### config.mk
export PLATFORM = ihp-sg13g2
export DESIGN_NAME = result_serializer
export DESIGN_NICKNAME = d
export VERILOG_FILES = /design/src/rtl/result_serializer.sv
export SDC_FILE = /design/constraint.sdc
export NUM_CORES = 1
export LEC_CHECK = 0
export BUFFER_PORTS_ARGS = -buffer_cell sg13g2_buf_2
export CAP_MARGIN = 10
export CORE_MARGIN = 17
export CORE_UTILIZATION = 45
export CTS_BUF_LIST = sg13g2_buf_8
export DETAILED_ROUTE_END_ITERATION = 8
export GPL_ROUTABILITY_DRIVEN = 1
export PLACE_DENSITY = 0.68
export SYNTH_ARGS = -nofsm -noshare
export SYNTH_HDL_FRONTEND = slang
export SYNTH_SLANG_ARGS = --single-unit
### constraint.sdc
create_clock -name i_clk -period 4.3 [get_ports i_clk]
set_input_delay 0.43 -clock i_clk [delete_from_list [all_inputs] [get_ports i_clk]]
set_output_delay 0.43 -clock i_clk [all_outputs]
set_load 0.02 [all_outputs]
### src/rtl/result_serializer.sv
// result_serializer: snapshots a flat multi-element result on load and streams it byte by byte to a UART transmitter.
// Latency: busy rises 1 cycle after load; first tx_start follows 1 cycle after the transmitter is seen idle.
// Backpressure: waits in SEND while i_tx_busy is high; each byte waits for a busy rise then fall before advancing.
//
// Ports:
//   i_clk       system clock (same domain as the transmitter)
//   i_rst       asynchronous active-high reset
//   i_load      one-cycle request to capture i_result and start a frame (ignored while a frame is in progress)
//   i_result    flat product, element k at [k*ELEM_W +: ELEM_W]
//   i_tx_busy   transmitter busy flag
//   o_tx_data   byte presented to the transmitter, stable from tx_start until that byte completes
//   o_tx_start  one-cycle transmit request
//   o_busy      frame in progress
//   o_done      one-cycle pulse after the last byte completes
module result_serializer #(
    parameter int         NUM_ELEMS = 9,
    parameter int         ELEM_W    = 16,
    parameter bit         HDR_EN    = 1'b1,
    parameter logic [7:0] HDR_BYTE  = 8'hA5
) (
    input  logic                        i_clk,
    input  logic                        i_rst,
    input  logic                        i_load,
    input  logic [NUM_ELEMS*ELEM_W-1:0] i_result,
    input  logic                        i_tx_busy,
    output logic [7:0]                  o_tx_data,
    output logic                        o_tx_start,
    output logic                        o_busy,
    output logic                        o_done
);

    localparam int PAY_BYTES = NUM_ELEMS * ELEM_W / 8;
    localparam int HDR_N     = HDR_EN ? 1 : 0;
    localparam int FRAME_N   = PAY_BYTES + HDR_N;
    localparam int IDX_W     = (FRAME_N > 1) ? $clog2(FRAME_N) : 1;

    localparam logic [IDX_W-1:0] LAST_IDX = IDX_W'(FRAME_N - 1);
    localparam logic [IDX_W-1:0] HDR_OFS  = IDX_W'(HDR_N);

    typedef enum logic [2:0] {
        S_IDLE,
        S_SEND,
        S_WAIT_ACK,
        S_WAIT_IDLE,
        S_DONE
    } state_t;

    state_t           r_state;
    logic [IDX_W-1:0] r_idx;
    logic [7:0]       r_shadow [PAY_BYTES];
    logic [7:0]       r_tx_data;
    logic             r_tx_start;
    logic             r_busy;
    logic             r_done;

    state_t           w_state_nxt;
    logic [IDX_W-1:0] w_idx_nxt;
    logic [IDX_W-1:0] w_pay_idx;
    logic             w_capture;
    logic [7:0]       w_cur_byte;
    logic [7:0]       w_tx_data_nxt;
    logic             w_tx_start_nxt;
    logic             w_busy_nxt;
    logic             w_done_nxt;

    // Byte index 0 is the header when enabled; payload bytes follow in shadow order.
    always_comb begin
        w_pay_idx  = (r_idx >= HDR_OFS) ? (r_idx - HDR_OFS) : '0;
        w_cur_byte = r_shadow[w_pay_idx];
        if (HDR_EN && (r_idx == '0)) begin
            w_cur_byte = HDR_BYTE;
        end
    end

    // Next-state and next-output logic. Outputs are derived from the next
    // state so that the registered values line up with the state they describe.
    always_comb begin
        w_state_nxt    = r_state;
        w_idx_nxt      = r_idx;
        w_capture      = 1'b0;
        w_tx_data_nxt  = r_tx_data;
        w_tx_start_nxt = 1'b0;

        case (r_state)
            S_IDLE: begin
                if (i_load) begin
                    w_capture   = 1'b1;
                    w_idx_nxt   = '0;
                    w_state_nxt = S_SEND;
                end
            end
            S_SEND: begin
                if (!i_tx_busy) begin
                    w_tx_data_nxt  = w_cur_byte;
                    w_tx_start_nxt = 1'b1;
                    w_state_nxt    = S_WAIT_ACK;
                end
            end
            S_WAIT_ACK: begin
                if (i_tx_busy) begin
                    w_state_nxt = S_WAIT_IDLE;
                end
            end
            S_WAIT_IDLE: begin
                if (!i_tx_busy) begin
                    if (r_idx == LAST_IDX) begin
                        w_state_nxt = S_DONE;
                    end else begin
                        w_idx_nxt   = r_idx + 1'b1;
                        w_state_nxt = S_SEND;
                    end
                end
            end
            S_DONE: begin
                w_state_nxt = S_IDLE;
            end
            default: begin
                w_state_nxt = S_IDLE;
            end
        endcase

        w_busy_nxt = (w_state_nxt == S_SEND) || (w_state_nxt == S_WAIT_ACK) ||
                     (w_state_nxt == S_WAIT_IDLE);
        w_done_nxt = (w_state_nxt == S_DONE);
    end

    always_ff @(posedge i_clk or posedge i_rst) begin
        if (i_rst) begin
            r_state    <= S_IDLE;
            r_idx      <= '0;
            r_tx_data  <= '0;
            r_tx_start <= 1'b0;
            r_busy     <= 1'b0;
            r_done     <= 1'b0;
            for (int b = 0; b < PAY_BYTES; b++) begin
                r_shadow[b] <= '0;
            end
        end else begin
            r_state    <= w_state_nxt;
            r_idx      <= w_idx_nxt;
            r_tx_data  <= w_tx_data_nxt;
            r_tx_start <= w_tx_start_nxt;
            r_busy     <= w_busy_nxt;
            r_done     <= w_done_nxt;
            if (w_capture) begin
                for (int b = 0; b < PAY_BYTES; b++) begin
                    r_shadow[b] <= i_result[b*8 +: 8];
                end
            end
        end
    end

    assign o_tx_data  = r_tx_data;
    assign o_tx_start = r_tx_start;
    assign o_busy     = r_busy;
    assign o_done     = r_done;

endmodule

-- Word-level counts from Yosys, hierarchy flattened
Cells that the tools add are included.
- output and inout bits: 11
- flip-flop bits (word level): 163
- input port bits: 148
- logic and storage cells: 67
- order comparisons: 2
- reductions and logical operators: 7
- bitwise gates (word level): 2
- $add $sub $neg: 2
- eq/ne operators: 11
- mux-type cells: 19
- operators by type and width (operator ; number):
    binary-select mux 8 bit (select 5 bit) ; 1
    two-way mux 8 bit ; 3
    two-way mux 5 bit ; 4
    two-way mux 3 bit ; 5
    equality test 3 x 2 -> 1 bit (second input constant) ; 4
    case mux 3 bit (4 select lines) ; 1
    case mux 5 bit (2 select lines) ; 1
    equality test 3 x 1 -> 1 bit (second input constant) ; 2
    >= comparator 6 bit (second input constant) ; 1
    inequality test 2 bit (second input constant) ; 3
    NOT 5 -> 6 bit ; 1
    adder 5 x 1 -> 5 bit (second input constant) ; 1
    equality test 5 bit (second input constant) ; 1
    >= comparator 5 x 1 -> 1 bit (second input constant) ; 1
    zero test 5 bit ; 1
    subtractor 5 x 1 -> 5 bit (second input constant) ; 1
    two-way mux 1 bit ; 4
    AND reduction 4 bit ; 1
    equality test 3 bit (second input constant) ; 1
    zero test 3 bit ; 1
    logical OR 1 bit ; 2
    AND reduction 2 bit ; 1
    nonzero test 2 bit ; 1
    NOT 1 bit ; 1

-- Longest topological paths before layout
Gate-level depths: netlist of the first run.
- word-level depth: 7
- gate-level depth with buffers: 10
- gate-level depth less buffers: 7

-- Least setup slack after synthesis of the first run
Ideal clock, no wire load.
- kind: in2reg
- start: in i_tx_busy
- end: reg r_tx_data[7] (netlist: o_tx_data[7])
- arrival time: 1.269 ns
- data required time: 4.179 ns
- slack: 2.910 ns
- stages: 8
- library setup time: 0.121 ns
- buffers on the path: 1
- cell sequence: nand2b_2 nor2_2 nand2_2 a21o_1 buf_4 nor4_1 a21oi_1 or3_1
- word-level cells in the longest chain between the ends: 2
- RTL lines (item ; line ; text):
    start, declared ; 25 ; input logic i_tx_busy,
    NOT 1 bit (no line) ; n/a ;
    AND reduction 2 bit (no line) ; n/a ;
    end signal, assigned ; 141 ; r_tx_data <= w_tx_data_nxt;
    end, declared ; 51 ; logic [7:0] r_tx_data;
Every way passes these cells.
A chain may end at the register's enable or synchronous reset.

-- Final worst setup path of the first run
- start: reg r_idx[3]
- end: reg r_tx_data[0] (netlist: o_tx_data[0])
- word-level cells in the longest chain between the ends: 7
- elaborated cells on any way between the ends: 9
- those cells by class: add/sub: 1; order compare: 1; mux: 5; bitwise: 1; reduce/logical: 1
- RTL lines (item ; line ; text):
    start, declared ; 49 ; logic [IDX_W-1:0] r_idx;
    start signal, assigned ; 140 ; r_idx <= w_idx_nxt;
    subtractor 5 x 1 -> 5 bit or >= comparator 5 x 1 -> 1 bit (tied branches) ; 68 ; w_pay_idx = (r_idx >= HDR_OFS) ? (r_idx - HDR_OFS) : '0;
    two-way mux 5 bit ; 68 ;
    NOT 5 -> 6 bit (implied by the code) ; 69 ; w_cur_byte = r_shadow[w_pay_idx];
    binary-select mux 8 bit (select 5 bit) ; 69 ;
    two-way mux 8 bit (implied by the code) (2 in series) ; 69 ;
    two-way mux 8 bit (*) ; 70 ; if (HDR_EN && (r_idx == '0)) begin
Every way passes the cells marked *; elsewhere a longest branch is shown, timed or not. The select of a mux whose other input is x is not followed.

==> impl_results.md, run 1 <==
* Status: finished, violations left
* Failing checks: fanout limit
* Area leader, netlist: dfrbpq_1
* Max-Cap Viols at 0
* #FFs+latches synth at around 160
* Seq/Total Area, Yosys at 53.9%
* CP startpoint kind: flop
* Tapcells at 0
* Placed cells at 928
* Share of layout cells above drive strength 1 at between 20% and 30%
* Die area at 46200 µm²
* NumNets Final at 1127
* Period minus WS final at just over 2 ns
* Register-to-Register Setup Slack at around 2.3 ns
* DRC viols at 0
* Mapped Cells at ~730
* Final ANT Viol Nets at 0
* Final Hold Vio Count at 0
* Crit end category: flop
* Mean Syn Cell Area at about 20 µm²
* IO Count at 159
* CTS Buf Count at roughly 50
* Chip width at around 210 µm
* Vias per inst at 6.36
* Worst hold stages at 3
* First-pass GRT wire length at 46.7 mm
* Register Area at around 7900 µm²
* Routability congestion estimate at 0.537
* Post-Synthesis Cell Area at 14700 µm²
* Final Slew Violations at 0
* CP arrival at around 2.2 ns
* Cts hold-fix bufs at 0
* Worst r2r src: r_idx[3]
* Maximum root-to-sink buffer count at 3
* RR Endpoint: o_tx_data[0]
* Worst-Margin Slew at slightly below 1 ns
* Drt first pass iters at 4
* Largest net degree at the start of global routing at 17
* Final TNS setup at 0 ns
* Tightest Hold Check Type: primary input to flop
* Die height at 215 µm
* Core area at 32100 µm²
* CTS H-tree depth at 5
* CTS tree: done
* Syn Nets at around 880
* IO Port Bufs at between 150 and 200
* Worst-case hold path end point: r_shadow[95]
* Pwr dens at about 370 nW/µm²
* Crit Path Category: flop to flop
* Hold wc startpoint: i_result[55]
* Unrepaired setup endpoints after global routing: false
* Top FF cell, synth: dfrbpq_1
* Worst-path clk slew at roughly 0.030 ns
* Total GRT Usage at around 9.1%
* R2R depth at 9
* Antenna violations before repair at 0
* Antenna cells at 0
* Top post-synthesis cells by area: dfrbpq_1, mux2_1, o21ai_1
* Initial Util at between 40% and 50%
* Total grt overflow at 0
* Rel. slew slack at a little over 60%
* Row count at 47
* Clock sink total at 162
* CTS root buf: buf_8
* 1st-iter DRT viols at around 340
* Clock Latency Late Sink at between 0.3 and 0.4 ns
* Post-CTS sizing at 0
* Setup ws final at 2.26 ns
* Netlist cell types at 35
* Final Skew at about 0.012 ns
* Non-filler instance count after layout at between 900 and 1000
* Overall power at ~6.4 mW
* DPL Wire Length at about 25 mm
* Vias after detailed routing at 6222
* Ys Warns at 1
* Fill count at 1770
* Max Freq at a little under 500 MHz
* Worst Path Required at 4.48 ns
* Vias in the first global route at between 6000 and 7000
* Fin crit share at approximately 47%
* Synth top area share at 53.9%
* Max-fanout violation count at 1
* Total wire length at ~31 mm
* Setup Fix Bufs, Post-CTS at 0
* Leakage at just over 1000 nW
* CP Max Fanout at 8
* Area of the multi-input gates at 6000 µm²
* Worst VDD drop at 12.4 mV
* Pre-CTS setup slack at 1.99 ns
* Area growth syn-to-layout at 17.9%
* WL per Instance at roughly 32 µm
* Final setup fails at 0
==> worst max path at each step <==
| stage | start | endpoint | slack (ns) | cells after the start |
|---|---|---|---|---|
| 4_1_cts | o_done | r_shadow[107] | 2.24 | 4 |
| 3_5_place_dp | i_load | r_shadow[107] | 1.99 | 6 |
| 3_3_place_gp | i_load | r_shadow[105] | 1.98 | 6 |
| 2_1_floorplan | i_rst | o_busy | 0.91 | 1 |
| 5_1_grt | r_idx[3] | o_tx_data[2] | 2.07 | 10 |
| 6_report | r_idx[3] | o_tx_data[0] | 2.26 | 9 |
==> Yosys cell counts, types with 4 or more instances <==
cell	n
nor3_1	12
nor4_1	7
inv_1	21
xnor2_1	6
nand2_1	24
nor2_1	37
nand2_2	4
nand3b_1	5
buf_8	6
a21o_1	8
dfrbpq_1	162
mux2_1	147
or3_1	6
nand3_1	8
nand2b_1	14
o21ai_1	68
buf_1	14
a221oi_1	18
a22oi_1	22
buf_4	10
nor2_2	6
or2_1	12
a21oi_1	53
nand4_1	6
buf_2	25
nor2b_1	17
==> cells by family (layout without fill, tap and decap cells) <==
| family | count (synthesis) | in the layout | synth area share, % |
|---|---|---|---|
| compound gates | 170 | 170 | 11.6 |
| mux | 147 | 147 | 18.1 |
| buf+inv | 78 | 326 | 5.31 |
| simple gates | 167 | 167 | 10.3 |
| xor+xnor | 7 | 7 | 0.690 |
| flops | 162 | 162 | 53.9 |
==> cell type report <==
class                      count  area share [%]
sequential                   162            45.7
multi-input combinational    491            34.6
timing repair buffer         253            12.3
clock buffer                  49            6.66
inverter                      22           0.701
clock inverter                 2          0.0627
==> metal layers <==
| layer | track usage, % | routed length [µm] |
|---|---|---|
| Metal3 | 15.6 | 14900 |
| Metal4 | 0.0668 | 837 |
| Metal5 | 0 | 26 |
| Metal2 | 21.3 | 15600 |
==> power breakdown <==
group          internal, mW  switching (mW)
logic                 0.913           0.881
clock network         0.834           0.444
registers              3.05           0.283
total                  4.79            1.61
==> worst max-delay path: stages, from the launching register on <==
cell      delay (ns)
dfrbpq_1        0.24
buf_1           0.18
buf_1           0.18
nor2_1          0.14
o21ai_1         0.42
buf_1           0.26
nor2b_2         0.15
o21ai_1         0.08
a221oi_1        0.17
a22oi_1         0.08
==> cells in the final DEF, fill, tap and decap left out <==
| master | netlist | final |
|---|---|---|
| o21ai_1 | 68 | 68 |
| xor2_1 | 1 | 1 |
| a21oi_1 | 53 | 53 |
| and3_1 | 1 | 1 |
| nor4_1 | 7 | 7 |
| a221oi_1 | 18 | 18 |
| buf_1 | 14 | 93 |
| nor2b_1 | 17 | 17 |
| a21o_1 | 8 | 8 |
| nand2b_1 | 14 | 14 |
| buf_2 | 25 | 160 |
| nand2b_2 | 1 | 1 |
| or2_1 | 12 | 12 |
| nor3_1 | 12 | 12 |
| nand2_2 | 4 | 4 |
| nand3b_1 | 5 | 5 |
| nand4_1 | 6 | 6 |
| a21oi_2 | 1 | 1 |
| and2_1 | 3 | 3 |
| nand3_1 | 8 | 8 |
| or3_1 | 6 | 6 |
| nor2_2 | 6 | 6 |
| mux2_1 | 147 | 147 |
| buf_8 | 6 | 49 |
| nor4_2 | 1 | 1 |
| inv_2 | 1 | 1 |
| a22oi_1 | 22 | 22 |
| nor2b_2 | 3 | 3 |
| nand2_1 | 24 | 24 |
| dfrbpq_1 | 162 | 162 |
| nor2_1 | 37 | 37 |
| inv_1 | 21 | 23 |
| xnor2_1 | 6 | 6 |
==> registers in the layout (all words and copies together) (netlist names) <==
signal      flops
r_shadow      144
o_done          1
o_tx_start      1
o_busy          1
r_idx           5
o_tx_data       8
r_state         2
==> stage by stage <==
stage | hold slack, ns | util (%) | instance area (µm²)
after floorplan | 0.279 | - | 14700
after global placement | 0.294 | 50.5 | 16200
after detailed placement | 0.299 | 50.5 | 16200
after CTS | 0.271 | 54.1 | 17400
after global routing | 0.242 | 54.1 | 17400
final | 0.285 | 54.1 | 17400
Power figures use the tool's default switching activity.
==> inputs of run 2 (changes only) <==
==> constraint.sdc (replaced) <==
create_clock -name i_clk -period 1.9 [get_ports i_clk]
set_input_delay 0.19 -clock i_clk [delete_from_list [all_inputs] [get_ports i_clk]]
set_output_delay 0.19 -clock i_clk [all_outputs]
set_load 0.02 [all_outputs]
==> run 2 against run 1 <==
Effect of this change:
- the run still ends with fanout limit unresolved
- final area grew 0.54%
- critical path depth down 2
- maximum frequency increased by 24%
- first-iteration DRC count up 9.6%
- die area stayed put
- clock power increased by 130%
- via count grew 1.0%
- critical path type unchanged
==> impl_results.md, run 2 (synthesis results as in run 1) <==
* Largest register by flop count: r_shadow
* CP arrival at 1.84 ns (-0.38 ns)
* IO Count at 159 (unchanged)
* Hold wc startpoint: i_result[63]
* Worst-path clk slew at 0.03 ns (about the same)
* RR Endpoint: o_tx_data[1]
* Chip width at 215 µm (unchanged)
* Tightest Hold Check Type: primary input to flop
* Final setup fails at 0 (unchanged)
* CTS Buf Count at 49 (unchanged)
* Cts hold-fix bufs at 0 (unchanged)
* Setup Fix Bufs, Post-CTS at 0 (unchanged)
* CP Max Fanout at 8 (unchanged)
* Failing checks: fanout limit
* DRC viols at 0 (unchanged)
* Rel. slew slack at 87.4% (+26 points)
* Pwr dens at 832 nW/µm² (+130%)
* Overall power at 14.5 mW (+130%)
* Grt Metal3 use at 15.7% (+0.11 points)
* Crit Path Category: flop to flop
* Design Area, Final at 17400 µm² (+0.54%)
* Area post-placement at 16300 µm² (+0.58%)
* Worst Path Required at 2.09 ns (-2.39 ns)
* Post-CTS sizing at 0 (unchanged)
* Total wire length at 31.8 mm (+1.4%)
* Initial Util at 45.9% (unchanged)
* IO Port Bufs at 158 (unchanged)
* Max-fanout violation count at 1 (unchanged)
* Final ANT Viol Nets at 0 (unchanged)
* NumNets Final at 1137 (+0.89%)
* Hold Slack at 0.0505 ns (-0.235 ns)
* Commonest non-fill, non-tap cells in the layout: buf_2, dfrbpq_1, mux2_1
* Worst-case hold path end point: r_shadow[87]
* Maximum root-to-sink buffer count at 3 (unchanged)
* CTS root buf: buf_8
* Period minus WS final at 1.65 ns (-0.390 ns)
* Antenna cells at 0 (unchanged)
* 1st-iter DRT viols at 375 (+9.6%)
* Unrepaired setup endpoints after global routing: false
* First-pass GRT wire length at 47.4 mm (+1.6%)
* Clock Latency Late Sink at 0.31 ns (about the same)
* Worst VDD drop at 10.1 mV (-18%)
* R2R depth at 7 (-2)
* Commonest non-fill, non-tap cell in the layout: buf_2
* Worst hold stages at 3 (unchanged)
* Largest register FFs at 144 (unchanged)
* CTS H-tree depth at 5 (unchanged)
* Fill count at 1746 (-1.4%)
* Leakage at 1030 nW (-0.35%)
* Status: finished, violations left
* Vias after detailed routing at 6287 (+1.0%)
* Total grt overflow at 0 (unchanged)
* Final Skew at 0.00865 ns (-0.00350 ns)
* CTS tree: done
* DPL Wire Length at 25.6 mm (+1.4%)
* Area growth syn-to-layout at 18.5%
* Fin crit share at 86.9% (+39 points)
* Antenna violations before repair at 0 (unchanged)
* Tapcells at 0 (unchanged)
* Share of layout cells above drive strength 1 at 23.8% (+0.68 points)
* Vias per inst at 6.36 (about the same)
* Worst r2r src: r_idx[1]
* Max Freq at 606 MHz (+24%)
* Register-to-Register Setup Slack at 0.25 ns (-2.01 ns)
* Metal4 Track Usage GR at 0.258% (+0.19 points)
* Final Slew Violations at 0 (unchanged)
* Vias in the first global route at 6733 (+1.3%)
* Drt first pass iters at 5 (+1)
* WL per Instance at 32.2 µm (+0.41%)
* Crit end category: flop
* Layer with the highest usage: Metal2
* Worst-Margin Slew at 0.317 ns (-0.649 ns)
* Clock sink total at 162 (unchanged)
* Routability congestion estimate at 0.532 (-0.80%)
* Core area at 32100 µm² (unchanged)
* Metal2 Use GR at 21.3% (-0.038 points)
* CP startpoint kind: flop
* Die height at 215 µm (unchanged)
* Die area at 46200 µm² (unchanged)
* Final Hold Vio Count at 0 (unchanged)
* Total GRT Usage at 9.15% (+0.063 points)
* Max-Cap Viols at 0 (unchanged)
* Final TNS setup at 0 ns (unchanged)
* Largest net degree at the start of global routing at 17 (unchanged)
* Row count at 47 (unchanged)
[run 2: cell count changes in the layout (fill, tap and decap cells not counted), sizes merged]
| cell | previous run | this run |
|---|---|---|
| buf | 302 | 312 |
[run 2: power breakdown]
| group | internal [mW] | switching (mW) |
|---|---|---|
| clock | 1.89 | 0.998 |
| sequential | 6.90 | 0.674 |
| combinational | 2.09 | 1.96 |
| total | 10.9 | 3.63 |
[run 2: layout make-up]
cell class                 instances  area (µm²)  area share [%]
sequential                       162        7940            45.5
inverter                          22         123           0.707
clock inverter                     2        10.9          0.0624
multi-input combinational        491        6000            34.4
timing repair buffer             263        2220            12.7
clock buffer                      49        1160            6.62
[run 2: worst max-delay path by stage]
stage	end	from	slack (ns)
global route	o_tx_data[4]	r_idx[2]	0.14
global placement	o_tx_data[0]	r_idx[1]	0.28
floorplan	o_busy	i_rst	0.1
detailed placement	o_tx_data[0]	r_idx[1]	0.25
finish	o_tx_data[1]	r_idx[1]	0.25
CTS	o_tx_data[0]	r_idx[1]	0.27
[run 2: critical path, stage by stage, from the launching register on]
cell,delay [ns]
dfrbpq_1,0.21
buf_1,0.16
nor4_2,0.18
or2_1,0.21
buf_1,0.25
mux2_1,0.26
a221oi_1,0.18
a21oi_1,0.08
[run 2: per-stage QoR]
stage          setup WS, ns  utilization [%]  instances
2_1_floorplan        0.0978                -        731
3_3_place_gp          0.275             50.8        938
3_5_place_dp          0.248             50.8        938
4_1_cts               0.267             54.4        989
5_1_grt               0.144             54.4        989
6_report              0.250             54.4        989
[run 2: routing by layer]
layer   routed length, µm  vias up
Metal5                 36        -
Metal4                860        4
Metal3              15100      126
Metal2              15800     2897
Metal1                  -     3260
==> inputs of run 3 (changes only) <==
--- a/config.mk
+++ b/config.mk
@@ -12,6 +12,7 @@
 export CTS_BUF_LIST = sg13g2_buf_8
 export DETAILED_ROUTE_END_ITERATION = 8
 export GPL_ROUTABILITY_DRIVEN = 1
+export GPL_TIMING_DRIVEN = 0
 export PLACE_DENSITY = 0.68
 export SYNTH_ARGS = -nofsm -noshare
 export SYNTH_HDL_FRONTEND = slang
==> run 3 against run 2 <==
Effect of this change:
- the run still ends with fanout limit unresolved
- core utilization up 1.5 points
- highest routed layer unchanged
- clock power up 1%
- sequential power down 0.7%
- combinational power up 16%
- total power up 4.3%
==> impl_results.md, run 3 (synthesis results as in run 1) <==
* Worst hold stages at 3 (unchanged)
* RR Endpoint: o_tx_data[2]
* Pwr dens at 844 nW/µm² (+1.5%)
* Worst r2r src: r_idx[3]
* Final Skew at 0.0119 ns (+0.00329 ns)
* Antenna violations before repair at 0 (unchanged)
* IO Count at 159 (unchanged)
* Final ANT Viol Nets at 0 (unchanged)
* Area of the multi-input gates at 6010 µm² (about the same)
* Die area at 46200 µm² (unchanged)
* Register-to-Register Setup Slack at 0.09 ns (-0.15 ns)
* IO Port Bufs at 158 (unchanged)
* Largest register by flop count: r_shadow
* Clock sink total at 162 (unchanged)
* Status: finished, violations left
* Crit end category: flop
* Row count at 47 (unchanged)
* Hold wc startpoint: i_result[105]
* Leakage at 1010 nW (-1.5%)
* Share of layout cells above drive strength 1 at 27.8% (+4.1 points)
* CTS H-tree depth at 5 (unchanged)
* Drt first pass iters at 4 (-1)
* Final setup fails at 0 (unchanged)
* Total wire length at 37.5 mm (+18%)
* Worst-path clk slew at 0.03 ns (about the same)
* Period minus WS final at 1.81 ns (+0.155 ns)
* Placed cells at 965 (+2.9%)
* Vias after detailed routing at 6616 (+5.2%)
* Max-Cap Viols at 0 (unchanged)
* Maximum root-to-sink buffer count at 3 (unchanged)
* Worst Path Required at 2.07 ns (-0.02 ns)
* Total grt overflow at 0 (unchanged)
* Commonest non-fill, non-tap cells in the layout: buf_2, dfrbpq_1, mux2_1
* Crit Path Category: flop to flop
* CTS root buf: buf_8
* Commonest non-fill, non-tap cell in the layout: buf_2
* Hold Slack at 0.0477 ns (-0.00278 ns)
* Area growth syn-to-layout at 21.8%
* CP arrival at 1.97 ns (+0.13 ns)
* Clock Latency Late Sink at 0.31 ns (about the same)
* CTS Buf Count at 49 (unchanged)
* 1st-iter DRT viols at 493 (+31%)
* Final Slew Violations at 0 (unchanged)
* Die height at 215 µm (unchanged)
* Unrepaired setup endpoints after global routing: false
* Vias per inst at 6.51 (+2.3%)
* CTS tree: done
* Final Hold Vio Count at 0 (unchanged)
* Fin crit share at 95.0% (+8.2 points)
* Antenna cells at 0 (unchanged)
* Routability congestion estimate at 0.531 (-0.23%)
* Initial Util at 45.9% (unchanged)
* Max-fanout violation count at 1 (unchanged)
* Chip width at 215 µm (unchanged)
* Max Freq at 554 MHz (-8.6%)
* Register Area at 7940 µm² (unchanged)
* DRC viols at 0 (unchanged)
* Failing checks: fanout limit
* Total GRT Usage at 10.9% (+1.7 points)
* Core area at 32100 µm² (unchanged)
* Fill count at 1716 (-1.7%)
* CP Max Fanout at 8 (unchanged)
* Largest register FFs at 144 (unchanged)
* Worst-case hold path end point: r_shadow[33]
* WL per Instance at 36.8 µm (+14%)
* Largest net degree at the start of global routing at 17 (unchanged)
* NumNets Final at 1165 (+2.5%)
* Tightest Hold Check Type: primary input to flop
* Tapcells at 0 (unchanged)
* Vias in the first global route at 7158 (+6.3%)
* First-pass GRT wire length at 55.0 mm (+16%)
* Worst VDD drop at 16.9 mV (+68%)
* Worst-Margin Slew at 0.365 ns (+0.0477 ns)
* DPL Wire Length at 30.1 mm (+17%)
* Rel. slew slack at 85.5% (-1.9 points)
* R2R depth at 11 (+4)
* Non-filler instance count after layout at 1017 (+2.8%)
* CP startpoint kind: flop
==> run 3: worst max path at each step <==
stage          startpoint            to  slack, ns  cells past startpoint
2_1_floorplan       i_rst        o_busy        0.1                      1
3_3_place_gp        i_rst  r_shadow[75]      -0.53                      2
3_5_place_dp     r_idx[2]  o_tx_data[0]      -0.36                     12
4_1_cts          r_idx[1]  o_tx_data[4]       0.01                     11
5_1_grt            o_done  r_shadow[42]      0.006                      8
6_report         r_idx[3]  o_tx_data[2]       0.09                     11
==> run 3: cell type report <==
class | count | area share (%)
Buffer | 56 | 3.68
Timing Repair Buffer | 235 | 11.4
Sequential cell | 162 | 44.3
Inverter | 22 | 0.688
Multi-Input combinational cell | 491 | 33.5
Clock inverter | 2 | 0.0607
Clock buffer | 49 | 6.44
==> run 3: power by group <==
| part | internal, mW | switching (mW) |
|---|---|---|
| logic | 2.35 | 2.33 |
| clock network | 1.89 | 1.04 |
| registers | 6.90 | 0.628 |
==> run 3: per-layer routing <==
metal	GRT usage, %	vias to the layer above	wire, µm
Metal1	-	3324	-
Metal2	24.9	3094	17900
Metal3	18.8	192	18000
Metal4	0.363	6	1620
Metal5	0	-	9
==> run 3: repair_timing <==
action	in CTS	in global routing
hold buffers	0	0
gates resized for setup	6	14
setup endpoints to repair	15	30
pin swaps	0	4
setup buffers	0	1
==> run 3: through the flow <==
| stage | area, µm² | worst slack (ns) | util [%] | total power, mW | setup TNS [ns] |
|---|---|---|---|---|---|
| 6_report | 17900 | 0.0945 | 55.9 | 15.1 | 0 |
| 5_1_grt | 17900 | 0.00607 | 55.9 | 15.8 | 0 |
| 4_1_cts | 17900 | 0.00972 | 55.8 | 15.1 | 0 |
| 3_5_place_dp | 16700 | -0.362 | 52.1 | 12.1 | -1.88 |
| 3_3_place_gp | 16200 | -0.533 | 50.4 | 11.9 | -78.28 |
| 2_1_floorplan | 14700 | 0.0978 | - | 10.6 | 0 |
==> run 3: worst max-delay path, cell delays in order, from the launching register on <==
cell and delay, ns:
dfrbpq_1 0.18, buf_8 0.08, buf_1 0.16, nor4_2 0.19, or2_1 0.12, buf_2 0.10
buf_4 0.12, buf_1 0.24, o21ai_1 0.09, o21ai_1 0.16, nand3_1 0.13, a22oi_1 0.10
